--- config.mk ---
export PLATFORM = ihp-sg13g2
export DESIGN_NAME = seq_divider
export DESIGN_NICKNAME = d
export VERILOG_FILES = /design/src/rtl/div_pkg.sv /design/src/rtl/div_step.sv /design/src/rtl/seq_divider.sv
export SDC_FILE = /design/constraint.sdc
export NUM_CORES = 1
export LEC_CHECK = 0
export ABC_AREA = 1
export BUFFER_PORTS_ARGS = -buffer_cell sg13g2_buf_4
export CAP_MARGIN = 0
export CORE_MARGIN = 24
export CORE_UTILIZATION = 28
export CTS_BUF_LIST = sg13g2_buf_4
export CTS_CLUSTER_DIAMETER = 50
export CTS_CLUSTER_SIZE = 4
export DETAILED_ROUTE_END_ITERATION = 7
export PLACE_DENSITY = 0.51
export SLEW_MARGIN = 20
export SYNTH_ARGS = -nofsm -noshare
export SYNTH_HDL_FRONTEND = slang
export SYNTH_SLANG_ARGS = --single-unit
--- constraint.sdc ---
create_clock -name clk -period 2.9 [get_ports clk]
set_input_delay 0.29 -clock clk [delete_from_list [all_inputs] [get_ports clk]]
set_output_delay 0.29 -clock clk [all_outputs]
set_load 0.01 [all_outputs]
--- src/rtl/div_pkg.sv ---
// Shared types and constants for the sequential restoring divider.
package div_pkg;

  typedef enum logic [1:0] {
    IDLE = 2'd0,
    ITER = 2'd1,
    FIX  = 2'd2,
    DONE = 2'd3
  } state_t;

  localparam int unsigned MAX_W = 64;

  function automatic int unsigned cnt_width(input int unsigned w);
    return (w < 2) ? 1 : $clog2(w);
  endfunction

  // Returned at MAX_W bits; callers cast down to their operand width.
  function automatic logic [MAX_W-1:0] ALL_ONES(input int unsigned w);
    return {MAX_W{1'b1}} >> (MAX_W - w);
  endfunction

  function automatic logic [MAX_W-1:0] MIN_NEG(input int unsigned w);
    return MAX_W'(1) << (w - 1);
  endfunction

endpackage

--- src/rtl/div_step.sv ---
// One restoring-division step: shift in the next dividend bit, trial-subtract the divisor.
module div_step #(
  parameter int unsigned n = 32
) (
  input  logic [n:0]   i_rem,
  input  logic         i_dvd_msb,
  input  logic [n-1:0] i_dvs,
  output logic [n:0]   o_rem,
  output logic         o_qbit
);

  logic [n:0] w_shift;
  logic [n:0] w_diff;
  logic       w_unused_rem_msb;

  // The partial remainder stays below the divisor, so its top bit is always clear.
  assign w_unused_rem_msb = i_rem[n];
  assign w_shift          = {i_rem[n-1:0], i_dvd_msb};
  assign w_diff           = w_shift - {1'b0, i_dvs};
  assign o_qbit           = ~w_diff[n];
  assign o_rem            = o_qbit ? w_diff : w_shift;

endmodule

--- src/rtl/seq_divider.sv ---
// Multi-cycle restoring divider for DIV/DIVU/REM/REMU, one quotient bit per clock.
// Optional DIV_FAST_PATH_EN: divide-by-zero and signed overflow bypass the iterations.
module seq_divider
  import div_pkg::*;
#(
  parameter int unsigned n = 32
) (
  input  logic         clk,
  input  logic         rst,
  input  logic         start,
  input  logic         is_signed,
  input  logic [n-1:0] A,
  input  logic [n-1:0] B,
  output logic         busy,
  output logic         done,
  output logic [n-1:0] Quotient,
  output logic [n-1:0] Remainder,
  output logic         div_by_zero,
  output logic         Overflow
);

  localparam int unsigned   CW         = cnt_width(n);
  localparam logic [n-1:0]  C_ALL_ONES = n'(ALL_ONES(n));
  localparam logic [n-1:0]  C_MIN_NEG  = n'(MIN_NEG(n));
  localparam logic [CW-1:0] C_LAST     = CW'(n - 1);

  state_t        r_state;
  state_t        w_state_nxt;
  logic [CW-1:0] r_cnt;
  logic [n:0]    r_rem;
  logic [n-1:0]  r_dvd;
  logic [n-1:0]  r_dvs;
  logic [n-1:0]  r_a;
  logic          r_neg_q;
  logic          r_neg_r;
  logic          r_b_zero;
  logic          r_ovf;

  logic          w_a_neg;
  logic          w_b_neg;
  logic [n-1:0]  w_a_mag;
  logic [n-1:0]  w_b_mag;
  logic          w_b_zero;
  logic          w_ovf;
  logic [n:0]    w_step_rem;
  logic          w_qbit;
  logic [n-1:0]  w_quo;
  logic [n-1:0]  w_rem;

  assign w_a_neg  = is_signed & A[n-1];
  assign w_b_neg  = is_signed & B[n-1];
  assign w_a_mag  = w_a_neg ? -A : A;
  assign w_b_mag  = w_b_neg ? -B : B;
  assign w_b_zero = (B == '0);
  assign w_ovf    = is_signed & (A == C_MIN_NEG) & (B == C_ALL_ONES);

  div_step #(.n(n)) u_step (
    .i_rem     (r_rem),
    .i_dvd_msb (r_dvd[n-1]),
    .i_dvs     (r_dvs),
    .o_rem     (w_step_rem),
    .o_qbit    (w_qbit)
  );

  // Sign fix-up of the magnitudes, then the special-case overrides.
  always_comb begin
    w_quo = r_neg_q ? -r_dvd : r_dvd;
    w_rem = r_neg_r ? -r_rem[n-1:0] : r_rem[n-1:0];
    if (r_b_zero) begin
      w_quo = C_ALL_ONES;
      w_rem = r_a;
    end else if (r_ovf) begin
      w_quo = C_MIN_NEG;
      w_rem = '0;
    end
  end

  always_ff @(posedge clk) begin
    if (rst) r_state <= IDLE;
    else     r_state <= w_state_nxt;
  end

  always_comb begin
    w_state_nxt = r_state;
    case (r_state)
      IDLE: begin
        if (start) begin
`ifdef DIV_FAST_PATH_EN
          w_state_nxt = (w_b_zero | w_ovf) ? FIX : ITER;
`else
          w_state_nxt = ITER;
`endif
        end
      end
      ITER:    if (r_cnt == C_LAST) w_state_nxt = FIX;
      FIX:     w_state_nxt = DONE;
      DONE:    w_state_nxt = IDLE;
      default: w_state_nxt = IDLE;
    endcase
  end

  // Datapath and registered outputs; the quotient shifts into r_dvd as the dividend shifts out.
  always_ff @(posedge clk) begin
    if (rst) begin
      r_cnt       <= '0;
      r_rem       <= '0;
      r_dvd       <= '0;
      r_dvs       <= '0;
      r_a         <= '0;
      r_neg_q     <= 1'b0;
      r_neg_r     <= 1'b0;
      r_b_zero    <= 1'b0;
      r_ovf       <= 1'b0;
      busy        <= 1'b0;
      done        <= 1'b0;
      Quotient    <= '0;
      Remainder   <= '0;
      div_by_zero <= 1'b0;
      Overflow    <= 1'b0;
    end else begin
      busy <= (w_state_nxt != IDLE);
      done <= (w_state_nxt == DONE);
      case (r_state)
        IDLE: begin
          if (start) begin
            r_cnt    <= '0;
            r_rem    <= '0;
            r_dvd    <= w_a_mag;
            r_dvs    <= w_b_mag;
            r_a      <= A;
            r_neg_q  <= w_a_neg ^ w_b_neg;
            r_neg_r  <= w_a_neg;
            r_b_zero <= w_b_zero;
            r_ovf    <= w_ovf;
          end
        end
        ITER: begin
          r_rem <= w_step_rem;
          r_dvd <= {r_dvd[n-2:0], w_qbit};
          r_cnt <= r_cnt + CW'(1);
        end
        FIX: begin
          Quotient    <= w_quo;
          Remainder   <= w_rem;
          div_by_zero <= r_b_zero;
          Overflow    <= r_ovf;
        end
        default: ;
      endcase
    end
  end

endmodule

==> flow_summary.yaml, run 1 <==
outcome:
  status: "finished with violations"
  violations: "fanout limit, setup timing"
setup_path:
  endpoint: "r_rem[19]"
  worstPathRequired_ps: 3210
  crit_buf_inv: 16
  ff2ff_setup_slack_ps: -360
  cpMaxStageDelayCell: "dfrbpq_2"
  r2r-end: "r_rem[19]"
  cp.arrival_ps: 3570
  crit_cells: 40
  crit_type: "register to register"
  cp_top_family: "simple AND/OR/NAND/NOR gates"
  cp-start-kind: "register"
  r2r_cells: 40
  max_stage_delay_ps: 220
  crit_fanout: 3
  setup.worst_path.start: "r_rem[0]"
  cp-end-kind: "register"
  crit_path_frequent_cell: "buf_1"
  r2r_start: "r_rem[0]"
sta:
  finalSetupViolations: 42
  tns_ps: -10390
  tightestPinTransition_ps: 540
  finClkSkew_ps: 13.9
  fmax_mhz: 307
  slew_headroom_pct: 78.5
  finalCritPeriodShare_pct: 112
  finalHoldViolations: 0
  final.min_clock_period_ps: 3260
  rsz0062_at_grt: "yes"
  drv_slew: 0
  fin_ws_ps: -362
  drv_fanout: 1
  whs_ps: 74.9
clock_tree:
  ctsLongestPathBuffers: 3
  clk_pin_slew_ps: 40
  hold_buffers: 0
  clkSinkCount: 207
  h-tree-depth: 4
  insertion_delay_ps: 430
  cts_buffers: 76
  root_buffer: "buf_4"
  cts_tree: "done"
synth:
  synth_comb_area_leader: "compound AO/OA/AOI/OAI gates"
  yosys.area_share.simple_pct: 20.4
  yosys_most_used_dff: "dfrbpq_1"
  synth_area_leaders: "dfrbpq_1 (42%), a21oi_1 (10%), o21ai_1 (6.3%)"
  synth_compound_area_share_pct: 22.4
  yosys_warnings: 1
  ys_ff_latch: 207
  synth_cell_type_count: 35
  netlist_area_mm2: 0.0241
  synth_most_common_cell: "a21oi_1"
  ys_seq_area_share_pct: 42.1
  synth_area_leader_cell: "dfrbpq_1"
  synth_xor_area_share_pct: 5.42
  syn_area_per_cell_um2: 14.2
  synth.area.mux_share_pct: 0
  netlist.area_leader.share_pct: 42.1
  ys_top_cells_by_count: "a21oi_1 (278), dfrbpq_1 (207), nand2_1 (183)"
  synth_cells: 1697
routing:
  wl_metal4_um: 1630
  drtAntennaViolNets: 0
  drt_wl_total_um: 60100
  via_per_inst: 5.36
  drt_iter0_markers: 524
  route.detailed.drc: 0
  wire_per_inst_um: 23.7
  vias: 13600
  drt-pass1-iter-count: 5
  routed-wl-metal3_um: 27300
  wirelength_metal2_um: 31100
power:
  switching_power_w: 0.00238
  power_frac_seq_pct: 48.2
  netSwitchingFraction_pct: 27.2
  ir_drop_uv: 5220
  p_int_w: 0.00638
  p_comb_share_pct: 30.2
  p_per_area_mw_per_mm2: 277
  power.leakage_nw: 3410
  clkPwrFrac_pct: 21.6
layout:
  num_antenna_cells: 0
  area_growth_pct: 31.2
  nNetsFinal: 2588
  drive_gt1_share_pct: 16.5
floorplan:
  io_pins: 136
  rows: 76
  die_width_um: 341
  start_util_pct: 28.6
  nWellTaps: 0
  fp.coreArea_mm2: 0.0843
  die_area_mm2: 0.117
  die_h_um: 341
min_path:
  hp-start: "B[31]"
  hp-class: "input port to register"
placement:
  portBuffers: 135
  dp_slack_ps: -421
  hpwl_um: 46200
  place.gp.congestion: 0.524
global_routing:
  grt.overflow.total: 0
  grt_pass1_wl_um: 91000
  first_global_vias: 13800
  track_usage_pct: 6.62
  grt_antenna_before_repair: 0
  grt_max_degree: 17
job:
  max-cap-violations: 0
## repair_timing
action	CTS	global route
setup buffers	128	81
setup endpoints to repair	36	56
gates cloned	0	0
pin swaps	3	33
resized for setup	16	57
## worst min path at each step
| stage | endpoint | slack [ps] | cells after the start |
|---|---|---|---|
| after floorplan | r_a[0] | 270 | 2 |
| after global placement | r_a[3] | 280 | 2 |
| after detailed placement | r_a[4] | 280 | 2 |
| after CTS | r_dvs[31] | 30 | 3 |
| after global routing | r_dvs[31] | 10 | 3 |
| final | r_dvs[31] | 70 | 3 |
## worst reg2reg max path: cells and delay by family (launching register included)
family          cells  stage delay [ps]
compound gates      4              260
flops               1              220
buf+inv            16             1110
simple gates       20             1540
## area by class of cell
type                       count  area (µm²)
sequential                   207       10100
tie                          207        1500
inverter                     155         933
fill                        5544       52600
multi-input combinational   1214       11800
clock buffer                  81        1180
clock inverter                18         111
timing repair buffer         659        5940
## cells in the final DEF (no fill, tap or decap), drive strengths merged, types with 63 or more instances in the layout
master	count
xnor2	63
dfrbpq	207
o21ai	167
inv	173
a21oi	303
nand2	202
nand3	78
tiehi	207
buf	740
nand2b	64
a22oi	77
nor2	130
## stage by stage
step	util [%]	total power, W	std cells	area [µm²]
after floorplan	-	0.00566	1903	25600
after global placement	34.0	0.00633	2253	28600
after detailed placement	34.0	0.00637	2253	28600
after CTS	36.7	0.00859	2480	30900
final	37.5	0.00876	2541	31600
after global routing	37.5	0.00929	2541	31600
## cells by family after synthesis
group / Yosys count
and+or+nand+nor: 565
AOI/OAI and AO/OA: 559
buffers and inverters: 275
xor gates and xnor gates: 90
other: 1
DFF: 207
## layer usage
metal / vias up / GRT usage [%] / share of wire (%)
Metal4: 6 / 0.192 / 2.7
Metal2: 6024 / 15.5 / 52
Metal5: - / 0 / 0.15
Metal1: 7350 / - / -
Metal3: 239 / 11.2 / 45
## state kept, by name (all words and copies together), names as in the netlist
signal       cells
Overflow         1
r_neg_q          1
Quotient        32
busy             1
Remainder       32
r_ovf            1
r_cnt            5
r_neg_r          1
r_b_zero         1
done             1
r_dvs           32
r_a             32
r_state          2
r_rem           32
r_dvd           32
div_by_zero      1
## power groups by stage
stage               Sequential [W]  Combinational [W]  Clock, W
detailed placement         0.00427            0.00210         0
floorplan                  0.00420            0.00146         0
global route               0.00425            0.00296   0.00208
CTS                        0.00423            0.00244   0.00192
global placement           0.00426            0.00207         0
finish                     0.00422            0.00265   0.00189
No activity file was read; power rests on OpenSTA's default activity.
==> inputs of run 2 (changes only) <==
--- a/config.mk
+++ b/config.mk
@@ -15,7 +15,6 @@
 export CTS_CLUSTER_SIZE = 4
 export DETAILED_ROUTE_END_ITERATION = 7
 export PLACE_DENSITY = 0.51
-export SLEW_MARGIN = 20
 export SYNTH_ARGS = -nofsm -noshare
 export SYNTH_HDL_FRONTEND = slang
 export SYNTH_SLANG_ARGS = --single-unit
==> constraint.sdc (replaced) <==
create_clock -name clk -period 2.9 [get_ports clk]
set_input_delay 0.435 -clock clk [delete_from_list [all_inputs] [get_ports clk]]
set_output_delay 0.435 -clock clk [all_outputs]
set_load 0.01 [all_outputs]
==> run 2 against run 1 <==
  * The flow still finishes with violations (fanout limit, setup timing)
  * Via count is 5.2% higher
  * Combinational power rose by 34%
  * Die area unchanged
  * Highest routed layer is now Metal4
==> flow_summary.yaml, run 2 (synthesis results as in run 1) <==
floorplan:
  start_util_pct: 28.6
  rows: 76
  nWellTaps: 0
  io_pins: 136
  die_width_um: 341
  fp.coreArea_mm2: 0.0843
  die_h_um: 341
  die_area_mm2: 0.117
setup_path:
  r2r_cells: 44
  cp-end-kind: "register"
  cp-start-kind: "register"
  crit_path_frequent_cell: "buf_1"
  worstPathRequired_ps: 3200
  crit_buf_inv: 32
  max_stage_delay_ps: 220
  crit_fanout: 3
  crit_type: "register to register"
  crit_cells: 44
  setup.worst_path.start: "r_rem[0]"
  cp_top_family: "buffers and inverters"
  r2r_start: "r_rem[0]"
  cp.arrival_ps: 3700
  cpMaxStageDelayCell: "dfrbpq_2"
sta:
  finalCritPeriodShare_pct: 117
  finalSetupViolations: 42
  whs_ps: 217
  finClkSkew_ps: 22.4
  slew_headroom_pct: 73.2
  finalHoldViolations: 0
  drv_fanout: 1
  tightestPinTransition_ps: 672
  drv_slew: 0
  rsz0062_at_grt: "yes"
  final.min_clock_period_ps: 3400
  fmax_mhz: 294
  fin_ws_ps: -496
placement:
  place_inst: 2244
  hpwl_um: 46500
  portBuffers: 135
  place.gp.congestion: 0.522
  dp_slack_ps: -457
  place_area_mm2: 0.0287
job:
  max-cap-violations: 0
clock_tree:
  cts_buffers: 74
  cts_tree: "done"
  ctsLongestPathBuffers: 3
  clk_pin_slew_ps: 40
  hold_buffers: 0
  h-tree-depth: 4
  root_buffer: "buf_4"
  clkSinkCount: 207
  insertion_delay_ps: 440
routing:
  drt_wl_total_um: 62800
  drtAntennaViolNets: 0
  drt_iter0_markers: 650
  via_per_inst: 5.39
  drt-pass1-iter-count: 4
  wire_per_inst_um: 23.6
  route.detailed.drc: 0
  vias: 14300
power:
  power.leakage_nw: 3360
  p_per_area_mw_per_mm2: 293
  ir_drop_uv: 8720
min_path:
  hp-class: "input port to register"
  min_path_cells: 3
  hp-start: "B[31]"
layout:
  final_common_cell: "buf_1"
  stdcell_count: 2658
  final_cell_mix: "buf_1 (620), a21oi_1 (261), buf_4 (214), tiehi (207), dfrbpq_1 (202)"
  num_antenna_cells: 0
  final_core_util_pct: 39.1
  nNetsFinal: 2711
  final_area_mm2: 0.0330
  nFillCells: 5420
  drive_gt1_share_pct: 16.8
  area_growth_pct: 36.8
global_routing:
  grt_antenna_before_repair: 0
  grt_max_degree: 17
  grt_pass1_wl_um: 93300
  grt.overflow.total: 0
  first_global_vias: 14100
  track_usage_pct: 6.77
outcome:
  status: "finished with violations"
  violations: "fanout limit, setup timing"
run 2: cell types whose count changed in the layout (fill, tap and decap cells not counted), moves of 5 or more:
cell,change
a21oi_1,-8
a21oi_2,+8
buf_1,+121
buf_16,+8
buf_2,-7
buf_8,+5
inv_1,-6
nand2_1,-14
nand2_2,+14
run 2: area by class of cell:
type | instances | area [µm²] | area share, %
Multi-Input combinational cell | 1214 | 11900 | 36.2
Sequential cell | 207 | 10100 | 30.8
Timing Repair Buffer | 784 | 7200 | 21.9
Tie cell | 207 | 1500 | 4.56
Clock buffer | 81 | 1180 | 3.57
Inverter | 155 | 945 | 2.87
Clock inverter | 10 | 61.7 | 0.187
run 2: worst register-to-register path: cells and delay by family (launching register included):
family	cells	stage delay, ps
buffers and inverters	32	2170
and+or+nand+nor	7	520
DFF	1	220
AOI/OAI and AO/OA	5	320
run 2: worst paths after layout:
kind	slack, ps	endpoint
min	220	r_dvs[31]
min reg2reg	290	r_a[12]
max reg2reg	-500	r_rem[7]
max	-500	r_rem[7]
run 2: per-stage QoR:
stage	total power [W]	setup TNS, ps
after global placement	0.00638	-12300
after CTS	0.00926	-6980
after detailed placement	0.00643	-15890
final	0.00966	-12560
after global routing	0.0102	-25880
after floorplan	0.00566	0
run 2: report_power, final:
part | internal, W | total, W | switching (W)
clock | 0.00103 | 0.00186 | 0.000833
combinational | 0.00183 | 0.00356 | 0.00173
sequential | 0.00409 | 0.00423 | 0.000142
total | 0.00695 | 0.00966 | 0.00270
run 2: timing repair:
action | in CTS | in global routing
setup buffers | 239 | 133
gates resized for setup | 50 | 69
setup endpoints to repair | 38 | 59
pin swaps | 33 | 53
run 2: layer usage:
metal,up-vias,wire [µm],GRT usage [%]
Metal4,0,2310,0.225
Metal1,7598,-,-
Metal2,6379,32500,16.0
Metal3,346,28000,11.3
Metal5,-,0,0
